## src/rtl/ch2_38_decoder.sv

```systemverilog
// ch2_38_decoder
//
// Registered 3-to-8 line decoder. A binary select is turned into a one-hot
// line with exactly one clock of latency. There is no combinational path from
// SEL to O. This is a leaf block used to drive the select and enable lines of
// downstream muxes.
//
// Parameters
//   SEL_W  select width (legal 1..5). O is 2**SEL_W bits wide.
//
// Ports
//   CLK  in   1         rising-edge clock, the only clock
//   RST  in   1         asynchronous, active-high reset
//   EN   in   1         decode enable, sampled on CLK rise
//   SEL  in   SEL_W     binary select
//   O    out  2**SEL_W  registered one-hot decode
//   VLD  out  1         high while O holds a decode of an enabled SEL
//
// Configuration macro
//   DECODER_ACTIVE_LOW_EN
//     Undefined (default): O is active-high. The idle and reset value is all zeros.
//     Defined: every O bit is inverted. The selected line is 0 and all other
//     lines are 1. The idle and reset value is all ones. VLD stays active-high
//     in both builds.

module ch2_38_decoder #(
    parameter int SEL_W = 3
) (
    input  logic                  CLK,
    input  logic                  RST,
    input  logic                  EN,
    input  logic [SEL_W-1:0]      SEL,
    output logic [(1<<SEL_W)-1:0] O,
    output logic                  VLD
);

    localparam int OW = 1 << SEL_W;

`ifdef DECODER_ACTIVE_LOW_EN
    localparam logic [OW-1:0] INACTIVE = '1;
`else
    localparam logic [OW-1:0] INACTIVE = '0;
`endif

    logic [OW-1:0] o_q, o_d;
    logic          vld_q, vld_d;
    logic [OW-1:0] oneHot;

    // Next-state decode. The one-hot pattern is XORed with the inactive
    // value so that the active-low build flips every bit without needing a
    // second decode path. When the select is unknown in simulation, the
    // output is forced idle so an X never reaches the downstream enables.
    always_comb begin
        oneHot      = '0;
        oneHot[SEL] = 1'b1;
        o_d         = INACTIVE;
        vld_d       = 1'b0;
        if (EN) begin
            o_d   = oneHot ^ INACTIVE;
            vld_d = 1'b1;
        end
`ifndef SYNTHESIS
        if (EN && $isunknown(SEL)) begin
            o_d   = INACTIVE;
            vld_d = 1'b0;
        end
`endif
    end

    // Output registers. Reset clears them at once without waiting for a clock
    // edge. Any sample that was in flight when reset arrived is lost.
    always_ff @(posedge CLK or posedge RST) begin
        if (RST) begin
            o_q   <= INACTIVE;
            vld_q <= 1'b0;
        end else begin
            o_q   <= o_d;
            vld_q <= vld_d;
        end
    end

    assign O   = o_q;
    assign VLD = vld_q;

`ifndef SYNTHESIS
    // Output invariants. When VLD is high, exactly one line is active.
    // When VLD is low, no line is active.
    validOneHot: assert property (@(posedge CLK) disable iff (RST)
        VLD |-> $onehot(O ^ INACTIVE));
    idleInactive: assert property (@(posedge CLK) disable iff (RST)
        !VLD |-> (O == INACTIVE));
`endif

endmodule

```

## config.mk

```make
export PLATFORM = asap7
export DESIGN_NAME = ch2_38_decoder
export DESIGN_NICKNAME = d
export VERILOG_FILES = /design/src/rtl/ch2_38_decoder.sv
export SDC_FILE = /design/constraint.sdc
export NUM_CORES = 1
export LEC_CHECK = 0
export ABC_AREA = 1
export BUFFER_PORTS_ARGS = -buffer_cell BUFx2_ASAP7_75t_R
export CAP_MARGIN = 20
export CORE_MARGIN = 1.5
export CORE_UTILIZATION = 30
export CORNER = BC
export DETAILED_ROUTE_END_ITERATION = 10
export GPL_ROUTABILITY_DRIVEN = 1
export PLACE_DENSITY = 0.66
export SLEW_MARGIN = 20
export SYNTH_ARGS = -nofsm -noshare
export SYNTH_HDL_FRONTEND = slang
export SYNTH_SLANG_ARGS = --single-unit
```

## constraint.sdc

```tcl
# times in ps, capacitances in fF
create_clock -name CLK -period 140 [get_ports CLK]
set_input_delay 21 -clock CLK [delete_from_list [all_inputs] [get_ports CLK]]
set_output_delay 21 -clock CLK [all_outputs]
set_load 1 [all_outputs]
```

== After elaboration in Yosys (flattened, before gate mapping) ==
Cells that the tools add are included.

* Magnitude comparators: 2
* Mux-type cells: 4
* Reductions and logical operators: 1

{| class="wikitable"
|+ Operator list
! cell !! number
|-
| 8-bit 2-to-1 mux || 1
|-
| 3-bit by 4-bit < comparator with 1-bit output, second input constant || 1
|-
| 1-bit demux with 3-bit select || 1
|-
| 3-bit by 1-bit >= comparator with 1-bit output, second input constant || 1
|-
| 1-bit 2-to-1 mux || 2
|-
| 1-bit logical AND || 1
|}

* Bits in registers: 9

== Depth between registers and ports, before layout ==
Gate-level depths: netlist of the first run.

* Depth after elaboration: 5
* Depth in mapped cells: 3
* Mapped depth without buffers: 3

== Worst setup path after synthesis of the first run ==
OpenSTA, ideal clock, no wires.

* Path kind: reg2out
* From: register o_q[0], in the netlist O[0]
* To: output port O[0]
* Data arrival time: 43.2 ps
* Data required time: 119.0 ps
* Path slack: 75.8 ps
* Cell stages (with the launch flop): 2
* Buffers on the path: 0
* Path through: DFFASRHQNx1 > INVx1

{| class="wikitable"
|+ RTL lines
! what !! line !! RTL
|-
| start, declared || 45 || <nowiki>logic [OW-1:0] o_q, o_d;</nowiki>
|-
| start signal, assigned || 74 || <nowiki>o_q <= INACTIVE;</nowiki>
|-
| start signal, assigned || 77 || <nowiki>o_q <= o_d;</nowiki>
|-
| end, declared || 33 || <nowiki>output logic [(1<<SEL_W)-1:0] O,</nowiki>
|}

No word-level cell between the ends.

== Final worst setup path of the first run ==
* From: register o_q[4], in the netlist O[4]
* To: output port O[4]

No word-level cell between the ends.

==> reports/results.tsv, run 1 <==
metric	value	unit
worst path bufs/invs	2	
placed cells	89	
post-route DRC violation count	0	
yosys warns	1	
slowest stage delay, CP	39	ps
worst-path cell chain	INVx1, BUFx2	
Initial Util	0.317	
largest net degree at the start of global routing	10	
I/O pins	15	
final worst slack	31.3	ps
mapped cell area	5.41	sq um
number of setup buffers added after CTS	0	
Routed Antenna Nets	0	
commonest cells after routing, fill and taps aside	19 x BUFx2, 10 x INVx1, 9 x DFFASRHQNx1, 9 x TIEHIx1, 8 x NOR2x1	
pre-CTS WS	60.3	ps
Cells after Synth	37	
slowest cell on the critical path	DFFASRHQNx1	
Nets	71	
register area share after synthesis	0.631	
count of cell types in the netlist	7	
critical path class	flop to primary output	
Startpoint Class	flop	
Layout area overhead	48.3	%
GPL Wtd Cong	0.462	
die width	7.25	um
DP Wirelength	71.5	um
Crit path max-delay family	flip-flops	
Fin Setup TNS	0	ps
maxcap violations	0	
global-route wire length before repair	127	um
Syn Area/Cell	0.146	sq um
slew of the pin with the lowest slew margin	51.9	ps
worst hold path type	input port to asynchronous set/reset pin	
fmax	9200	MHz
RSZ-0062 raised after global routing	false	
clock-pin transition on the worst setup and hold timing paths	12	ps
pwr dens	19500	mW/mm^2
Core Footprint	17.1	sq um
# rows	15	
fin crit share	0.776	
I/O Buffers	14	
Pleak	2.99	nW
antenna cells	0	
DR iter-0 viols	2	
endpoint class of the critical path	primary output	
CTS tree	built	
vias in the first global route	349	
Root Driver	BUFx2	
share of post-route cells with drive strength above 1	0.375	
status	finished, final reports clean	
htree depth	1	
clk buf depth	2	
gr usage total	0.0212	
WL/cell	0.809	um
final setup fails	0	
Die Span Y	7.25	um
CP max FO	1	
total congestion overflow	0	
DIE AREA	52.5	sq um
synthesized flop and latch total	9	
Sink Count	9	
Worst slew margin	0.838	
final std cells w/o fill	94	
WL final	76	um
Max Slew Vio Count	0	
arrival time at the worst endpoint	88	ps
vias	316	
most common cell after layout, fill and taps aside	BUFx2	
Hold Fails Final Rpt	0	
first-pass iteration count of the detailed router	2	
Inserted Clock Buffers	3	
peak supply drop	3.80	mV
Final min period	109	ps
Via density	3.36	
CP Data Required Time	119	ps
[path summary, 6_finish.rpt]
kind,from,endpoint,slack [ps],cells after the start
min in group CLK,EN,VLD$_DFF_PP0_,10,2
max in group asynchronous,RST,O[0]$_DFF_PP0_,127,2
max,O[4]$_DFF_PP0_,O[4],31,2
min,RST,O[7]$_DFF_PP0_,2,2
[where the power goes]
group	switching, mW	internal [mW]	total [mW]
Combinational	0.0157	0.00855	0.0243
Sequential	0.000788	0.0624	0.0632
Clock	0.0315	0.0377	0.0692
Total	0.0480	0.109	0.157
[registers in the layout, indices dropped and copies added (netlist names)]
register  flops
VLD           1
O             8
[cell type report]
type,count,area (sq um)
multi-input combinational,14,1.34
tie,9,0.394
inverter,13,0.612
tap,30,0.875
fill,102,9.04
clock buffer,4,0.292
sequential,9,3.41
timing repair buffer,15,1.09
[kinds of logic (layout without fill, tap and decap cells)]
| kind of cell | after synthesis | count (layout) | synth area share |
|---|---|---|---|
| and+or+nand+nor | 14 | 14 | 0.248 |
| other | 1 | 9 | 0.00809 |
| buffers and inverters | 13 | 32 | 0.113 |
| DFF | 9 | 9 | 0.631 |
[routing by layer]
metal	routed length, um	track usage
M6	0	0
M4	3	0.00487
M3	34	0.0377
M5	10	0.0314
M7	0	0
M2	28	0.0327
[metrics by stage]
stage | hold slack, ps | utilization | instance area [sq um] | total power, mW
global placement | 27.7 | 0.449 | 7.65 | 0.0882
floorplan | 11.0 | - | 5.76 | 0.0785
global route | 2.77 | 0.470 | 8.02 | 0.162
detailed placement | 28.3 | 0.449 | 7.65 | 0.0885
finish | 2.29 | 0.470 | 8.02 | 0.157
CTS | 3.01 | 0.470 | 8.02 | 0.158
[synthesized netlist by cell type]
library cell,count,area [sq um]
INVx2,3,0.175
NAND2x1,4,0.350
INVx1,10,0.437
TIEHIx1,1,0.0437
DFFASRHQNx1,9,3.41
NAND2x2,2,0.292
NOR2x1,8,0.700
[timing repair]
item,CTS,global route
gates resized for setup,0,0
hold buffers,1,0
hold endpoints to repair,1,0
Power figures use the tool's default switching activity.
==> run 2, diff against run 1 <==
==> constraint.sdc (replaced) <==
# times in ps, capacitances in fF
create_clock -name CLK -period 100 [get_ports CLK]
set_input_delay 15 -clock CLK [delete_from_list [all_inputs] [get_ports CLK]]
set_output_delay 15 -clock CLK [all_outputs]
set_load 1 [all_outputs]
==> run 2 against run 1 <==
The run now ends with setup timing unresolved. Utilization grew 1.2 points. Wire length grew 5.3%. Clock-buffer cell count did not move. Critical path depth stayed put. Non-clock buffer count increased by 1. Largest cell class unchanged. Largest power group unchanged. Highest routed layer unchanged.
==> reports/results.tsv, run 2 (synthesis results as in run 1) <==
metric	value	unit
DP Wirelength	73.5	um
number of setup buffers added after CTS	0	
Max Slew Vio Count	0	
Worst slew margin	0.838	
Die Span Y	7.25	um
clk buf depth	2	
Placed Area	7.65	sq um
clock-pin transition on the worst setup and hold timing paths	13	ps
Nets	72	
Via density	3.54	
gr usage total	0.0231	
I/O pins	15	
die width	7.25	um
Comb power frac	0.163	
slew of the pin with the lowest slew margin	51.8	ps
DIE AREA	52.5	sq um
Final min period	103	ps
vias	336	
worst hold path type	input port to flop	
I/O Buffers	14	
total congestion overflow	0	
final setup fails	9	
Hold Fails Final Rpt	0	
fin crit share	1.03	
Sink Count	9	
first-pass iteration count of the detailed router	2	
maxcap violations	0	
Pleak	3.30	nW
internal power	0.154	mW
Layout area overhead	52.0	%
CP max FO	1	
worst hold slack	2.38	ps
peak supply drop	5.17	mV
Initial Util	0.317	
critical path class	flop to primary output	
Sw Share	0.313	
arrival time at the worst endpoint	88	ps
fillcell total	102	
Inserted Clock Buffers	3	
antenna cells	0	
commonest cells after routing, fill and taps aside	11 x BUFx2, 10 x INVx1, 9 x DFFASRHQNx1, 9 x TIEHIx1, 9 x BUFx3	
# rows	15	
violated checks	setup timing	
htree depth	1	
fmax	9690	MHz
WL final	80	um
CP Data Required Time	85	ps
post-route DRC violation count	0	
final worst slack	-3.20	ps
Largest register FFs	8	
most common cell after layout, fill and taps aside	BUFx2	
DR iter-0 viols	3	
final instance area	8.22	sq um
Fin Setup TNS	-20.3	ps
GPL Wtd Cong	0.461	
vias in the first global route	346	
Seq pwr share	0.394	
P_sw	0.0701	mW
largest net degree at the start of global routing	10	
endpoint class of the critical path	primary output	
RSZ-0062 raised after global routing	true	
Clock power frac	0.443	
Root Driver	BUFx2	
global-route wire length before repair	139	um
CTS tree	built	
share of post-route cells with drive strength above 1	0.385	
Startpoint Class	flop	
Core Footprint	17.1	sq um
Routed Antenna Nets	0	
status	finished, violations left	
pwr dens	27300	mW/mm^2
WL/cell	0.842	um
==> run 2: final cells by class <==
| type | count | area (sq um) | area share |
|---|---|---|---|
| multi-input cells | 14 | 1.34 | 0.163 |
| repair buffers | 16 | 1.30 | 0.158 |
| tie cells | 9 | 0.394 | 0.0479 |
| well taps | 30 | 0.875 | 0.106 |
| inverters | 13 | 0.612 | 0.0745 |
| flip-flops and latches | 9 | 3.41 | 0.415 |
| clock buffers | 4 | 0.292 | 0.0355 |
==> run 2: power groups by stage <==
stage | sequential (mW) | combinational [mW] | clock (mW)
final | 0.0884 | 0.0365 | 0.0995
after global routing | 0.0885 | 0.0388 | 0.105
after CTS | 0.0884 | 0.0370 | 0.100
after detailed placement | 0.0904 | 0.0336 | 0
after global placement | 0.0903 | 0.0332 | 0
after floorplan | 0.0903 | 0.0196 | 0
==> run 2: metrics by stage <==
step | setup slack, ps | std cells | utilization | total power, mW
after floorplan | 41.8 | 45 | - | 0.110
after global placement | 27.3 | 89 | 0.449 | 0.124
after detailed placement | 26.1 | 89 | 0.449 | 0.124
after CTS | -4.54 | 95 | 0.482 | 0.225
after global routing | -7.82 | 95 | 0.482 | 0.233
final | -3.20 | 95 | 0.482 | 0.224
==> run 2: per-layer routing <==
| layer | vias to the layer above | track usage | routed length (um) | part of all wire |
|---|---|---|---|---|
| M5 | 0 | 0.0322 | 9 | 0.11 |
| M7 | - | 0 | 0 | 0 |
| M4 | 11 | 0.00406 | 2 | 0.025 |
| M6 | 0 | 0 | 0 | 0 |
| M1 | 143 | - | - | - |
| M3 | 18 | 0.0408 | 37 | 0.46 |
| M2 | 164 | 0.0392 | 29 | 0.36 |
==> run 2: timing repair <==
action | CTS | global route
hold endpoints to repair | 10 | 0
endpoints found under the setup margin | 9 | 9
resized for setup | 9 | 0
hold buffers | 2 | 0
==> run 2: path summary, 6_finish.rpt <==
path                       slack, ps            from  cells after the start             end
worst max-delay path              -3  O[4]$_DFF_PP0_                      2            O[4]
worst min-delay path               2              EN                      2   VLD$_DFF_PP0_
min in group asynchronous          8             RST                      3  O[6]$_DFF_PP0_
max in group asynchronous         82             RST                      3  O[0]$_DFF_PP0_
==> run 2: critical path: stages (launching register included) <==
cell and delay [ps]:
DFFASRHQNx1 40, INVx1 8, BUFx3 12
==> run 3, diff against run 2 <==
--- a/config.mk
+++ b/config.mk
@@ -8,12 +8,13 @@
 export ABC_AREA = 1
 export BUFFER_PORTS_ARGS = -buffer_cell BUFx2_ASAP7_75t_R
 export CAP_MARGIN = 20
-export CORE_MARGIN = 1.5
-export CORE_UTILIZATION = 30
+export CORE_AREA = 1.5 1.5 5.6 5.8
 export CORNER = BC
 export DETAILED_ROUTE_END_ITERATION = 10
-export GPL_ROUTABILITY_DRIVEN = 1
-export PLACE_DENSITY = 0.66
+export DIE_AREA = 0 0 7.1 7.3
+export GPL_ROUTABILITY_DRIVEN = 0
+export GPL_TIMING_DRIVEN = 0
+export PLACE_DENSITY = 0.7
 export SLEW_MARGIN = 20
 export SYNTH_ARGS = -nofsm -noshare
 export SYNTH_HDL_FRONTEND = slang
==> run 3 against run 2 <==
The run still ends with setup timing unresolved. Cell area stayed put. Via count is 3.3% lower. First-iteration DRC count is 67% lower. Combinational power hardly changed. Sequential cell count stayed put. Total power is 1.8% lower. Worst setup slack better by 1.8 ps. Sequential power hardly changed. Critical endpoint is now O[2]. Largest power group unchanged. Highest routed layer unchanged.
==> reports/results.tsv, run 3 (synthesis results as in run 1) <==
metric	value	unit
status	finished, violations left	
violated checks	setup timing	
worst-path cell chain	INVx1, BUFx3	
htree depth	1	
Core Footprint	16.4	sq um
most common cell after layout, fill and taps aside	BUFx2	
global-route wire length before repair	117	um
final worst slack	-1.42	ps
fin crit share	1.01	
# rows	15	
WL/cell	0.737	um
Inserted Clock Buffers	3	
final setup fails	9	
Max Slew Vio Count	0	
GR Util M4	0.00811	
clk buf depth	2	
Root Driver	BUFx2	
DP Wirelength	66.3	um
Crit path depth	2	
CP max FO	1	
Worst slew margin	0.843	
die width	7.10	um
CP Data Required Time	85	ps
antenna cells	0	
arrival time at the worst endpoint	86	ps
total congestion overflow	0	
GRT M3 Usage	0.0378	
M2 Usage GRT	0.0241	
number of setup buffers added after CTS	0	
gr busiest metal	M3	
vias in the first global route	312	
Initial Util	0.330	
peak supply drop	6.06	mV
Startpoint Class	flop	
Layout area overhead	52.0	%
commonest cells after routing, fill and taps aside	11 x BUFx2, 10 x INVx1, 9 x DFFASRHQNx1, 9 x TIEHIx1, 9 x BUFx3	
I/O pins	15	
share of post-route cells with drive strength above 1	0.385	
worst hold slack	3.02	ps
post-route DRC violation count	0	
Placed Area	7.65	sq um
DR iter-0 viols	1	
RSZ-0062 raised after global routing	true	
worst hold path depth	2	
Hold Fails Final Rpt	0	
largest net degree at the start of global routing	10	
WL final	70	um
slew of the pin with the lowest slew margin	50.1	ps
Die Span Y	7.30	um
Pleak	3.30	nW
M4 Routed Length	7	um
worst path bufs/invs	2	
Core Util, Final	0.501	
gr usage total	0.0200	
Routed Antenna Nets	0	
vias	325	
slowest cell on the critical path	DFFASRHQNx1	
fmax	9860	MHz
WL M2	19	um
clock-pin transition on the worst setup and hold timing paths	12	ps
Sink Count	9	
pwr dens	26800	mW/mm^2
I/O Buffers	14	
Via density	3.42	
CTS tree	built	
first-pass iteration count of the detailed router	2	
routed length on M3	33	um
final instance area	8.22	sq um
worst hold path type	input port to flop	
maxcap violations	0	
Nets	72	
Final Power	0.220	mW
Crit path max-delay family	flip-flops	
Final min period	101	ps
critical path class	flop to primary output	
pre-CTS WS	26.6	ps
slowest stage delay, CP	38	ps
Largest register FFs	8	
endpoint class of the critical path	primary output	
DIE AREA	51.8	sq um
[run 3: final timing paths]
path,startpoint,to,slack (ps)
max in group asynchronous,RST,O[1]$_DFF_PP0_,81
min in group asynchronous,RST,O[6]$_DFF_PP0_,8
max,O[2]$_DFF_PP0_,O[2],-1
min,EN,VLD$_DFF_PP0_,3
[run 3: per-stage QoR]
step           TNS (ps)  instances
6_report          -10.7         95
4_1_cts           -16.0         95
3_3_place_gp          0         89
5_1_grt           -44.3         95
2_1_floorplan         0         45
3_5_place_dp          0         89
[run 3: layout make-up]
| class | instances | area [sq um] |
|---|---|---|
| clock buffers | 4 | 0.292 |
| well taps | 30 | 0.875 |
| tie cells | 9 | 0.394 |
| fillers | 89 | 8.18 |
| inverters | 13 | 0.612 |
| multi-input cells | 14 | 1.34 |
| repair buffers | 16 | 1.30 |
| flip-flops and latches | 9 | 3.41 |
[run 3: repair_timing]
action,CTS,global route
hold buffers,2,0
endpoints found under the setup margin,9,9
hold endpoints to repair,10,0
gates resized for setup,9,0
gates cloned,0,0
[run 3: routing by layer]
metal / up-vias / part of all wire
M1: 143 / -
M2: 149 / 0.27
M3: 20 / 0.47
M4: 13 / 0.10
M5: 0 / 0.13
M6: 0 / 0
M7: - / 0
[run 3: power breakdown]
part           total [mW]  internal (mW)  switching, mW
registers          0.0884         0.0874        0.00105
clock network      0.0957         0.0528         0.0429
logic              0.0363         0.0141         0.0222
